[config.mk]
export PLATFORM = ihp-sg13g2
export DESIGN_NAME = fetch_stage
export DESIGN_NICKNAME = d
export VERILOG_FILES = /design/src/rtl/fetch_stage.sv
export SDC_FILE = /design/constraint.sdc
export NUM_CORES = 1
export LEC_CHECK = 0
export BUFFER_PORTS_ARGS = -buffer_cell sg13g2_buf_2
export CAP_MARGIN = 10
export CORE_MARGIN = 18
export CORE_UTILIZATION = 55
export CTS_CLUSTER_DIAMETER = 60
export CTS_CLUSTER_SIZE = 6
export DETAILED_ROUTE_END_ITERATION = 12
export PLACE_DENSITY = 0.88
export SETUP_SLACK_MARGIN = 0.4
export SLEW_MARGIN = 20
export SYNTH_ARGS = -nofsm -noshare
export SYNTH_HDL_FRONTEND = slang
export SYNTH_SLANG_ARGS = --single-unit
[constraint.sdc]
create_clock -name clk -period 1.4 [get_ports clk]
set_input_delay 0.21 -clock clk [delete_from_list [all_inputs] [get_ports clk]]
set_output_delay 0.21 -clock clk [all_outputs]
set_load 0.05 [all_outputs]
[src/rtl/fetch_stage.sv]
// Instruction fetch: program-load port, PC sequencing, and the IF/ID register.
// Latency: one cycle from PC to IF/ID; the first fetch comes two edges after the load strobe drops.
// Backpressure: stall freezes PC and IF/ID; a branch overrides stall and inserts a bubble.
module fetch_stage #(
    parameter logic [31:0] RESET_PC   = 32'd32,
    parameter int          IMEM_DEPTH = 64,
    parameter int          IDX_W      = 6
) (
    input  logic        clk,
    input  logic        reset,
    input  logic        write_enable_fm,
    input  logic [31:0] write_addr_fm,
    input  logic [15:0] write_data_fm,
    input  logic        stall,
    input  logic        branch_taken,
    input  logic [31:0] branch_target,
    output logic [15:0] instruction,
    output logic [31:0] pc_out,
    output logic        valid,
    output logic        state_out
);

    typedef enum logic {
        LOAD = 1'b0,
        RUN  = 1'b1
    } state_t;

    typedef struct packed {
        logic [15:0] instr;
        logic [31:0] pc;
        logic        valid;
    } ifid_t;

    state_t      state_q, state_d;
    logic [31:0] pc_q, pc_d;
    ifid_t       ifid_q, ifid_d;
    logic [15:0] fetch_dat;

    logic [15:0] mem [IMEM_DEPTH];

    // Memory is deliberately outside the reset domain so a program survives a reset.
    always_ff @(posedge clk) begin
        if (write_enable_fm) begin
            mem[write_addr_fm[IDX_W-1:0]] <= write_data_fm;
        end
    end

    assign fetch_dat = mem[pc_q[IDX_W-1:0]];

    always_comb begin
        state_d = state_q;
        pc_d    = pc_q;
        ifid_d  = ifid_q;
        case (state_q)
            LOAD: begin
                pc_d         = RESET_PC;
                ifid_d.instr = 16'h0000;
                ifid_d.valid = 1'b0;
                if (!write_enable_fm) begin
                    state_d = RUN;
                end
            end
            RUN: begin
                if (write_enable_fm) begin
                    state_d      = LOAD;
                    pc_d         = RESET_PC;
                    ifid_d.instr = 16'h0000;
                    ifid_d.valid = 1'b0;
                end else if (branch_taken) begin
                    // Bubble keeps the previous pc_out; only instr/valid are cleared.
                    pc_d         = branch_target;
                    ifid_d.instr = 16'h0000;
                    ifid_d.valid = 1'b0;
                end else if (!stall) begin
                    ifid_d.instr = fetch_dat;
                    ifid_d.pc    = pc_q;
                    ifid_d.valid = 1'b1;
                    pc_d         = pc_q + 32'd1;
                end
            end
            default: begin
                state_d = LOAD;
            end
        endcase
    end

    always_ff @(posedge clk) begin
        if (reset) begin
            state_q <= LOAD;
            pc_q    <= RESET_PC;
            ifid_q  <= '0;
        end else begin
            state_q <= state_d;
            pc_q    <= pc_d;
            ifid_q  <= ifid_d;
        end
    end

    assign instruction = ifid_q.instr;
    assign pc_out      = ifid_q.pc;
    assign valid       = ifid_q.valid;
    assign state_out   = state_q;

endmodule

# Yosys cells after proc, flatten, opt, wreduce, memory -nomap -nowiden
# Memories as Yosys holds them, arrays and structs flattened. A register that Yosys moved wholly into a read port is not among the register bits.
# Index checks and enable logic that the tools add are counted.
# word_totals
regBits	82
mem_bits_rw	1024
input_bits	85
wordCells	29
memories	1
# memory_table
memory	depth	word_bits	rd	rd_clocked_by_memory_dff	write_ports	line_no	text
mem	64	16	1	1	1	39	logic [15:0] mem [IMEM_DEPTH];
# op_classes
add_sub_neg	1
n_eq_ne	1
muxes	16
bitwise	4
n_reduce_logical	1
# op_table
operator	count
32-bit 2-to-1 mux	3
32-bit case mux with 2 select lines	1
49-bit 2-to-1 mux	1
32-bit by 1-bit adder with 32-bit output, second input constant	1
16-bit 2-to-1 mux	2
16-bit case mux with 2 select lines	1
6-bit 2-to-1 mux	2
1-bit 2-to-1 mux	5
4-bit inequality test, second input constant	1
1-bit inverter	4
4-bit AND reduction	1
1-bit case mux with 2 select lines	1

# Longest topological paths before layout
# Gate-level depths: netlist of run 1.
# depth
ltp_word	7
mapped_depth	10

# Worst setup path after synthesis of run 1
# Ideal clock, no wire load.
# synth_timing
path_kind	register -> register
start	register pc_q[3]
end	register pc_q[21]
setup_ns	0.125
arrival_ns	1.212
required_time_ns	1.275
setup_slack_ns	0.063
stages_incl_launch_ff	11
n_path_buf	4
synth_period_minus_slack_ns	1.337
cell_sequence	dfrbpq_1 -> buf_8 -> nand3_1 -> buf_4 -> nor4_2 -> buf_8 -> nand4_1 -> buf_4 -> or3_1 -> a21o_1 -> a21oi_2
# synth_between
elab_chain_cells	5
# synth_rtl
element	line_no	text
from (decl)	35	logic [31:0] pc_q, pc_d;
from (signal assigned)	94	pc_q <= pc_d;
32-bit by 1-bit adder with 32-bit output	78	pc_d = pc_q + 32'd1;
32-bit 2-to-1 mux	74	end else if (!stall) begin
32-bit 2-to-1 mux	69	end else if (branch_taken) begin
32-bit 2-to-1 mux	64	if (write_enable_fm) begin
32-bit case mux with 2 select lines	54	case (state_q)
# No other way between the ends. The select of a mux whose other input is x is not followed.
# A chain may end at the register's enable or synchronous reset.

==> results of run 1 <==
-- area by class of cell --
| type | count | area [um^2] | share of cell area [%] |
|---|---|---|---|
| clock buffer | 249 | 11000 | 8.74 |
| clock inverter | 3 | 23.6 | 0.0187 |
| inverter | 22 | 132 | 0.105 |
| multi-input combinational | 2007 | 36700 | 29.0 |
| sequential | 1112 | 54600 | 43.2 |
| tie | 1112 | 8070 | 6.39 |
| timing repair buffer | 1078 | 15800 | 12.5 |
-- power groups by stage --
stage	logic, mW	registers (mW)	clock network, mW
after floorplan	4.08	49.3	0
after global placement	5.10	49.7	0
after detailed placement	5.26	49.9	0
after CTS	5.69	49.8	36.4
after global routing	6.78	50.3	38.3
final	6.52	50.2	37.5
-- sequential cells by signal (all words and copies together) (netlist names), named ones only --
signal / cells
instruction: 16
pc_out: 32
pc_q: 32
state_out: 1
valid: 1
mem: 1024
-- timing repair --
item,CTS,global route
hold buffers,35,0
gates resized for setup,364,146
setup buffers,79,82
hold endpoints to repair,41,0
endpoints found under the setup margin,407,551
pin swaps,66,65
-- cells in the final DEF, fill, tap and decap left out, types with 18 or more instances in the layout --
cell type / count
tiehi: 1112
dfrbpq_1: 1056
mux2_1: 1053
buf_1: 407
buf_16: 305
mux4_1: 271
buf_8: 253
buf_2: 221
buf_4: 106
o21ai_1: 78
nor2_2: 72
nand2_1: 66
nand2_2: 58
dfrbpq_2: 56
a21oi_2: 48
nand2b_1: 47
nand3_1: 43
nor2_1: 39
a22oi_1: 37
dlygate4sd3_1: 35
nand4_1: 27
nor3_1: 24
inv_1: 20
nor3_2: 18
-- cells by family (layout without fill, tap and decap cells) --
group,after synthesis,after routing,share of synthesized area [%]
AO/OA/AOI/OAI,194,194,2.01
XOR/XNOR,20,20,0.304
buffers and inverters,450,1352,5.40
flip-flops,1112,1112,57.1
multiplexers,1331,1331,31.0
other,1,1112,0.00760
AND/OR/NAND/NOR,462,462,4.26
-- through the flow --
step | TNS, ns | util (%) | worst slack (ns) | power (mW) | instances
CTS | -2.57 | 72.5 | -0.250 | 91.8 | 5501
detailed placement | -35.22 | 64.0 | -0.361 | 55.2 | 5135
global route | -9.01 | 73.7 | -0.401 | 95.4 | 5583
finish | -8.09 | 73.7 | -0.426 | 94.3 | 5583
floorplan | 0 | - | 0.112 | 53.4 | 4681
global placement | -20.20 | 64.0 | -0.357 | 54.8 | 5134
-- critical path, stage by stage, from the launching register on --
cell	delay (ns)
dfrbpq_2	0.26
buf_4	0.17
buf_8	0.10
buf_8	0.08
mux4_1	0.12
nand2b_1	0.10
o21ai_1	0.09
a22oi_1	0.13
buf_2	0.13
nand4_1	0.31
buf_4	0.17
nand2_2	0.04
-- Yosys cell counts --
library cell / count / area (um^2)
nor2b_1: 19 / 172
mux2_1: 1060 / 19200
nor2_2: 6 / 65.3
and3_1: 4 / 50.8
or4_1: 1 / 14.5
nand2b_1: 48 / 435
nand2_1: 122 / 885
nand2_2: 2 / 21.8
inv_1: 21 / 114
nor3_1: 31 / 281
a21oi_2: 1 / 14.5
a21oi_1: 62 / 562
nor4_2: 5 / 109
mux4_1: 271 / 10300
dfrbpq_1: 1112 / 54500
nand3b_1: 5 / 63.5
nand4_1: 27 / 294
nor4_1: 6 / 65.3
nor2_1: 105 / 762
a22oi_1: 37 / 401
buf_2: 92 / 835
nor3_2: 11 / 180
tiehi: 1 / 7.26
or2_1: 8 / 72.6
and2_1: 12 / 109
xor2_1: 5 / 72.6
xnor2_1: 15 / 218
a221oi_1: 15 / 218
nand3_1: 43 / 390
and4_1: 1 / 14.5
inv_2: 1 / 7.26
buf_8: 44 / 1040
a21o_1: 1 / 12.7
buf_1: 149 / 1080
buf_4: 143 / 2080
o21ai_1: 78 / 708
or3_1: 6 / 76.2
-- routing by layer --
metal   part of all wire [%]  up-vias
Metal5                  0.50        -
Metal4                    16      189
Metal3                    36     4330
Metal2                    47    21500
Metal1                     -    17100
-- path summary, 6_finish.rpt --
check                                       start              to  depth (start not counted)  slack, ns
worst min-delay path            write_data_fm[14]     mem[60][14]                          2       0.11
worst max register to register          flip-flop  instruction[8]                         11      -0.43
worst max-delay path                    flip-flop  instruction[8]                         11      -0.43
worst min register to register         mem[56][9]      mem[56][9]                          1       0.31
==> parameters.txt, run 1 <==
Parameter                              Value

Detailed routing
  Number of detailed-route iterations in the first pass    6
  Post-detailed-route count of antenna-violating nets    0
  Number of DRC violations after detailed routing    0
  Total via count after detailed routing    43200
  Average detailed-routed wire length per instance    53.8 um
  Metal4 WL    49500 um
  Starting DRC count in detailed routing    5270
  Post-detailed-routing wire length    300000 um
  Total routed wire length on the Metal2 layer    140000 um
  Detailed-route vias per instance    7.73
  Total length of routed Metal3 wires    109000 um

Setup path
  Largest fanout on the critical path    5
  Launching element type of the critical path    flip-flop
  CP Data Arrival Time    2.13 ns
  Category of the critical setup timing path    reg2reg
  Type of destination of the critical path    flip-flop
  Critical path data required time    1.71 ns

Global routing
  Antenna violations before repair    0
  Most Crowded Layer GR    Metal2
  Metal2 track utilization from global routing    42.1%
  Routing usage on Metal3    22.9%
  Vias in the first global route    40600
  Maximum number of pins on one net before global-route repair    17
  Overflow left after global routing    0
  Global-route wire length before repair    385000 um
  Metal4 routing resource usage after global routing    4.83%
  Overall global routing resource usage    16.9%

Floorplan
  Die Width    453 um
  Die H    453 um
  Core Rows    109
  Number of top-level design ports    135
  Die area    0.205 mm^2
  Core area    0.171 mm^2
  Starting utilization of the core area    55.7%
  Well Taps    0

CTS
  Clock slew at the register clock pins of the worst setup and hold paths    0.02 ns
  Source-to-sink clock delay at the later pin of the worst-skew pair    0.44 ns
  CTS tree    built
  Clock root cell    buf_16
  TritonCTS Buffers    237
  H-tree levels    5
  Count of clock tree sinks    1112
  Max clock buf depth    4

Timing
  Hold violation total from the final report    0
  Slew of the pin with the lowest slew margin    0.419 ns
  Layout Skew    0.0146 ns
  Final critical-path required period    1.83 ns
  Relative slew slack    83.3%
  Unrepaired setup endpoints after global routing    yes
  Fmax    0.548 GHz
  Number of pins exceeding their max-slew limit in the final report    0
  Final Hold Slack    0.112 ns
  Number of max-fanout violations in the final report    1
  Final setup violation count    37
  Final cycle utilization of the critical path    130%
  Final worst slack    -0.426 ns

Power and ir drop
  Power per cell area    746 mW/mm^2
  Proportion of power drawn by combinational gates    6.9%
  P_sw    17.5 mW
  Part of the power in the clock network    39.8%
  Leakage power total    4280 nW
  Fraction of power consumed by sequential logic    53.3%
  Internal power consumption    76.8 mW
  Worst IR Drop VDD    9.71 mV
  Switching part of the total    18.5%

Logic synthesis
  Post-Syn Area    0.0955 mm^2
  Post-synthesis instance total    3570
  Post-synthesis register bit count    1112
  Count of cell types in the netlist    37
  Avg Cell Area, Syn    26.7 um^2
  Part of the Yosys area used for sequential elements    57.1%
  Warnings, synthesis    1

Run status
  Violations in the final reports    fanout limit, setup timing
  Result of the run    finished, violations left

Flow run
  MaxCap Viol Count    0

Finish
  Share of final-layout standard cells stronger than drive strength 1    20.9%
  Number of nets in the finished design    5655
  Diode insertion count for antenna repair    0
  Post-route design area    0.126 mm^2
  Area growth, synth to finish    32.3%
  Filler Cells Inserted    5246

Placed design
  Count of port buffers added during placement    108
  Cell Area, Placed    0.110 mm^2
  Final HPWL from detailed placement    152000 um
  Global placer's final weighted congestion    0.507

Min path
  Worst hold path type    in2reg
No activity file was read; power rests on OpenSTA's default activity.
==> run 2, diff against run 1 <==
- CORE_MARGIN: 18 -> not set
==> parameters.txt, run 2 (synthesis gave the netlist of run 1 again) <==
Parameter                              Value

Run status
  Result of the run    finished, violations left
  Violations in the final reports    fanout limit, setup timing

Floorplan
  Die H    452 um
  Starting utilization of the core area    55.7%
  Die Width    452 um
  Core Rows    109
  Die area    0.204 mm^2
  Well Taps    0
  Number of top-level design ports    135
  Core area    0.171 mm^2

Detailed routing
  Detailed-route vias per instance    7.69
  Number of detailed-route iterations in the first pass    7
  Number of DRC violations after detailed routing    0
  Total via count after detailed routing    42600
  Post-detailed-routing wire length    292000 um
  Starting DRC count in detailed routing    5120
  Post-detailed-route count of antenna-violating nets    0
  Average detailed-routed wire length per instance    52.6 um

Timing
  Relative slew slack    79.9%
  Slew of the pin with the lowest slew margin    0.504 ns
  Final cycle utilization of the critical path    131%
  Final setup violation count    36
  Unrepaired setup endpoints after global routing    yes
  Final worst slack    -0.431 ns
  Number of pins exceeding their max-slew limit in the final report    0
  Hold violation total from the final report    0
  Number of max-fanout violations in the final report    2
  Fmax    0.546 GHz
  Final Hold Slack    0.0930 ns
  Layout Skew    0.0315 ns
  Final critical-path required period    1.83 ns

Finish
  Area growth, synth to finish    30.8%
  Area of the multi-input gates    0.0367 mm^2
  Filler Cells Inserted    5385
  Most frequent standard cell in the layout excluding fill and tap cells    tiehi
  Number of nets in the finished design    5616
  Number of flip-flops under the largest register name    1024
  Sequential cell area    0.0546 mm^2
  Share of final-layout standard cells stronger than drive strength 1    20.0%
  Commonest cells after routing, fill and taps aside    tiehi (1112), dfrbpq_1 (1055), mux2_1 (1054)

Min path
  Worst hold path type    in2reg
  Worst hold endpoint    pc_q[2]
  Startpoint of the lowest-slack hold path    branch_target[2]
  Hold Crit Depth    4

Flow run
  MaxCap Viol Count    0

Setup path
  Worst reg-to-reg path cell count    8
  Critical path data required time    1.68 ns
  Type of destination of the critical path    flip-flop
  CP Data Arrival Time    2.11 ns
  Reg2Reg Capture Point    instruction[1]
  Setup slack of the worst register-to-register path    -0.43 ns
  Largest fanout on the critical path    7
  Launching element type of the critical path    flip-flop
  Category of the critical setup timing path    reg2reg

CTS
  CTS tree    built
  H-tree levels    5
  Source-to-sink clock delay at the later pin of the worst-skew pair    0.44 ns
  Count of clock tree sinks    1112
  Clock slew at the register clock pins of the worst setup and hold paths    0.02 ns
  Max clock buf depth    4
  Clock root cell    buf_16
  TritonCTS Buffers    237

Power and ir drop
  Leakage power total    4310 nW
  Worst IR Drop VDD    29.9 mV
  Total power    93.8 mW
  Power per cell area    751 mW/mm^2

Global routing
  Overflow left after global routing    0
  Overall global routing resource usage    16.5%
  Global-route wire length before repair    373000 um
  Antenna violations before repair    2
  Vias in the first global route    40000
  Maximum number of pins on one net before global-route repair    17

Placed design
  Count of port buffers added during placement    108
  Global placer's final weighted congestion    0.526
  Final HPWL from detailed placement    151000 um
==> run 2: changes by cell type in the layout (fill, tap and decap cells not counted), sizes merged <==
cell | before | now
buf | 1292 | 1255
dlygate4sd3 | 35 | 31
antennanp | 0 | 2
inv | 25 | 27
==> run 2: report_power, final <==
part,switching [mW],total [mW],internal [mW]
Sequential,2.00,50.2,48.2
Combinational,3.06,6.38,3.32
Clock,12.0,37.2,25.2
Total,17.1,93.8,76.7
==> run 2: critical path, cell delays in order (launching register included) <==
cell	delay, ns
dfrbpq_2	0.22
buf_16	0.11
buf_4	0.15
buf_8	0.12
mux4_1	0.28
o21ai_1	0.24
a22oi_1	0.19
a22oi_1	0.24
nand2_1	0.13
==> run 2: routing by layer <==
metal   up-vias  wire [um]  global-route usage, %
Metal2    21200     136000                   40.8
Metal5        -       2060                 0.0901
Metal3     4140     106000                   22.2
Metal4      238      47600                   4.88
Metal1    17000          -                      -
==> run 2: worst max path at each step <==
stage | depth (start not counted) | slack (ns) | endpoint
after floorplan | 10 | 0.11 | pc_q[21]
after global placement | 8 | -0.47 | instruction[9]
after detailed placement | 8 | -0.48 | instruction[9]
after CTS | 9 | -0.21 | instruction[10]
after global routing | 10 | -0.49 | instruction[1]
final | 8 | -0.43 | instruction[1]
==> run 2: area by class of cell <==
| cell class | instances | share of cell area [%] |
|---|---|---|
| inverters | 22 | 0.103 |
| multi-input cells | 2007 | 29.4 |
| flip-flops and latches | 1112 | 43.7 |
| repair buffers | 1039 | 11.5 |
| diodes | 2 | 0.00872 |
| tie cells | 1112 | 6.46 |
| clock inverters | 5 | 0.0291 |
| clock buffers | 247 | 8.82 |
==> run 2: per-stage QoR <==
step / TNS (ns) / area [um^2] / setup slack, ns / std cells / utilization (%)
after global placement: -15.36 / 109000 / -0.469 / 5116 / 63.6
after detailed placement: -27.26 / 109000 / -0.482 / 5117 / 63.6
final: -8.62 / 125000 / -0.431 / 5546 / 72.8
after CTS: -2.63 / 124000 / -0.210 / 5477 / 72.1
after floorplan: 0 / 107000 / 0.112 / 4681 / -
after global routing: -10.47 / 125000 / -0.488 / 5545 / 72.8
==> run 2: timing repair <==
action | 4_1_cts | 5_1_grt
setup buffers | 78 | 66
gates resized for setup | 363 | 121
pin swaps | 97 | 96
endpoints found under the hold margin | 36 | 2
endpoints found under the setup margin | 310 | 299
hold buffers | 30 | 1
==> run 3, diff against run 2 <==
- CORE_ASPECT_RATIO: not set -> 0.7
==> parameters.txt, run 3 (synthesis gave the netlist of run 1 again) <==
Parameter                              Value

Finish
  Final design utilization    73.2%
  Area of the multi-input gates    0.0366 mm^2
  Post-route design area    0.125 mm^2
  Area growth, synth to finish    31.1%
  Commonest cells after routing, fill and taps aside    tiehi (1112), mux2_1 (1055), dfrbpq_1 (1052)
  Final std cells w/o fill    5538
  Sequential cell area    0.0546 mm^2
  Number of nets in the finished design    5609
  Most frequent standard cell in the layout excluding fill and tap cells    tiehi
  Filler Cells Inserted    5590
  Number of flip-flops under the largest register name    1024
  Diode insertion count for antenna repair    0
  Share of final-layout standard cells stronger than drive strength 1    20.7%

Setup path
  Setup slack of the worst register-to-register path    -0.61 ns
  Largest stage delay, worst path    0.34 ns
  Critical path data required time    1.66 ns
  Type of destination of the critical path    flip-flop
  Library cell appearing most often on the critical path    buf_8
  Launching element type of the critical path    flip-flop
  Critical Path, Cell by Cell    buf_2, buf_8, buf_8, buf_8, mux4_1, nand2b_1, o21ai_1, a221oi_1, nand4_1, nand3_1
  CP Data Arrival Time    2.27 ns
  Slowest cell on the critical path    nand4_1
  Largest fanout on the critical path    8
  Category of the critical setup timing path    reg2reg

Placed design
  Setup WS pre-CTS    -0.349 ns
  Final HPWL from detailed placement    157000 um
  Global placer's final weighted congestion    0.505
  Cell Area, Placed    0.110 mm^2
  Placed cell count    5129
  Count of port buffers added during placement    108

Min path
  Worst hold path type    in2reg

CTS
  Clock slew at the register clock pins of the worst setup and hold paths    0.02 ns
  Source-to-sink clock delay at the later pin of the worst-skew pair    0.44 ns
  TritonCTS Buffers    236
  CTS tree    built
  H-tree levels    5
  Count of clock tree sinks    1112
  Clock root cell    buf_16
  Max clock buf depth    4

Global routing
  Overflow left after global routing    0
  Antenna violations before repair    0
  Overall global routing resource usage    16.0%
  Maximum number of pins on one net before global-route repair    17
  Global-route wire length before repair    365000 um
  Vias in the first global route    39200

Timing
  Unrepaired setup endpoints after global routing    yes
  Hold violation total from the final report    0
  Layout Skew    0.0269 ns
  Final critical-path required period    2.01 ns
  Final worst slack    -0.605 ns
  Number of pins exceeding their max-slew limit in the final report    0
  Slew of the pin with the lowest slew margin    0.417 ns
  Number of max-fanout violations in the final report    1
  Final setup violation count    37
  Fmax    0.499 GHz
  Relative slew slack    83.4%
  Final cycle utilization of the critical path    143%

Floorplan
  Die H    384 um
  Well Taps    0
  Number of top-level design ports    135
  Die area    0.204 mm^2
  Core Rows    91
  Starting utilization of the core area    55.8%
  Die Width    533 um
  Core area    0.171 mm^2

Detailed routing
  Post-detailed-routing wire length    283000 um
  Starting DRC count in detailed routing    4982
  Number of DRC violations after detailed routing    0
  Total via count after detailed routing    40700
  Number of detailed-route iterations in the first pass    5
  Detailed-route vias per instance    7.34
  Post-detailed-route count of antenna-violating nets    0
  Average detailed-routed wire length per instance    51.1 um

Power and ir drop
  Proportion of power drawn by combinational gates    6.8%
  P_sw    17.2 mW
  Part of the power in the clock network    39.8%
  Fraction of power consumed by sequential logic    53.4%
  Worst IR Drop VDD    27.4 mV
  Power per cell area    750 mW/mm^2
  Internal power consumption    76.7 mW
  Total power    93.9 mW
  Switching part of the total    18.3%
  Leakage power total    4220 nW

Run status
  Result of the run    finished, violations left
  Violations in the final reports    fanout limit, setup timing

Flow run
  MaxCap Viol Count    0
-- run 3: worst paths after layout --
path,start,to,depth (start not counted)
max,flip-flop,instruction[5],10
min,branch_target[2],pc_q[2],4
max reg2reg,flip-flop,instruction[5],10
min reg2reg,mem[61][12],mem[61][12],1
-- run 3: critical path, delay by kind of cell, from the launching register on --
kind	cells	cell delay [ns]
AND/OR/NAND/NOR	3	0.62
buffers and inverters	4	0.38
AO/OA/AOI/OAI	2	0.34
multiplexers	1	0.28
flip-flops	1	0.22
-- run 3: through the flow --
stage | hold WS (ns) | setup TNS, ns
finish | 0.0730 | -10.66
global route | -0.000571 | -11.56
CTS | 0.0123 | -4.06
detailed placement | 0.278 | -41.35
global placement | 0.274 | -23.88
floorplan | 0.279 | 0
-- run 3: routing by layer --
metal / wire length [um] / vias to the layer above / global-route usage, %
Metal3: 111000 / 3604 / 23.9
Metal5: 2280 / - / 0.143
Metal1: - / 17000 / -
Metal4: 40100 / 223 / 3.27
Metal2: 129000 / 19900 / 38.1
-- run 3: layout make-up --
cell class,instances,share of cell area (%)
tie,1112,6.45
timing repair buffer,1033,11.7
multi-input combinational,2007,29.3
clock buffer,248,8.80
inverter,22,0.104
sequential,1112,43.6
clock inverter,4,0.0174
-- run 3: repair_timing --
item	in CTS	in global routing
setup endpoints to repair	340	399
pin swaps	71	70
gates resized for setup	325	116
setup buffers	65	59
hold endpoints to repair	41	1
hold buffers	32	1
-- run 3: power by group through the flow --
stage	sequential, mW	combinational [mW]	clock [mW]
4_1_cts	49.8	5.68	36.2
3_5_place_dp	50.0	5.35	0
6_report	50.1	6.36	37.4
2_1_floorplan	49.3	4.08	0
3_3_place_gp	49.8	5.18	0
5_1_grt	50.3	6.62	38.1
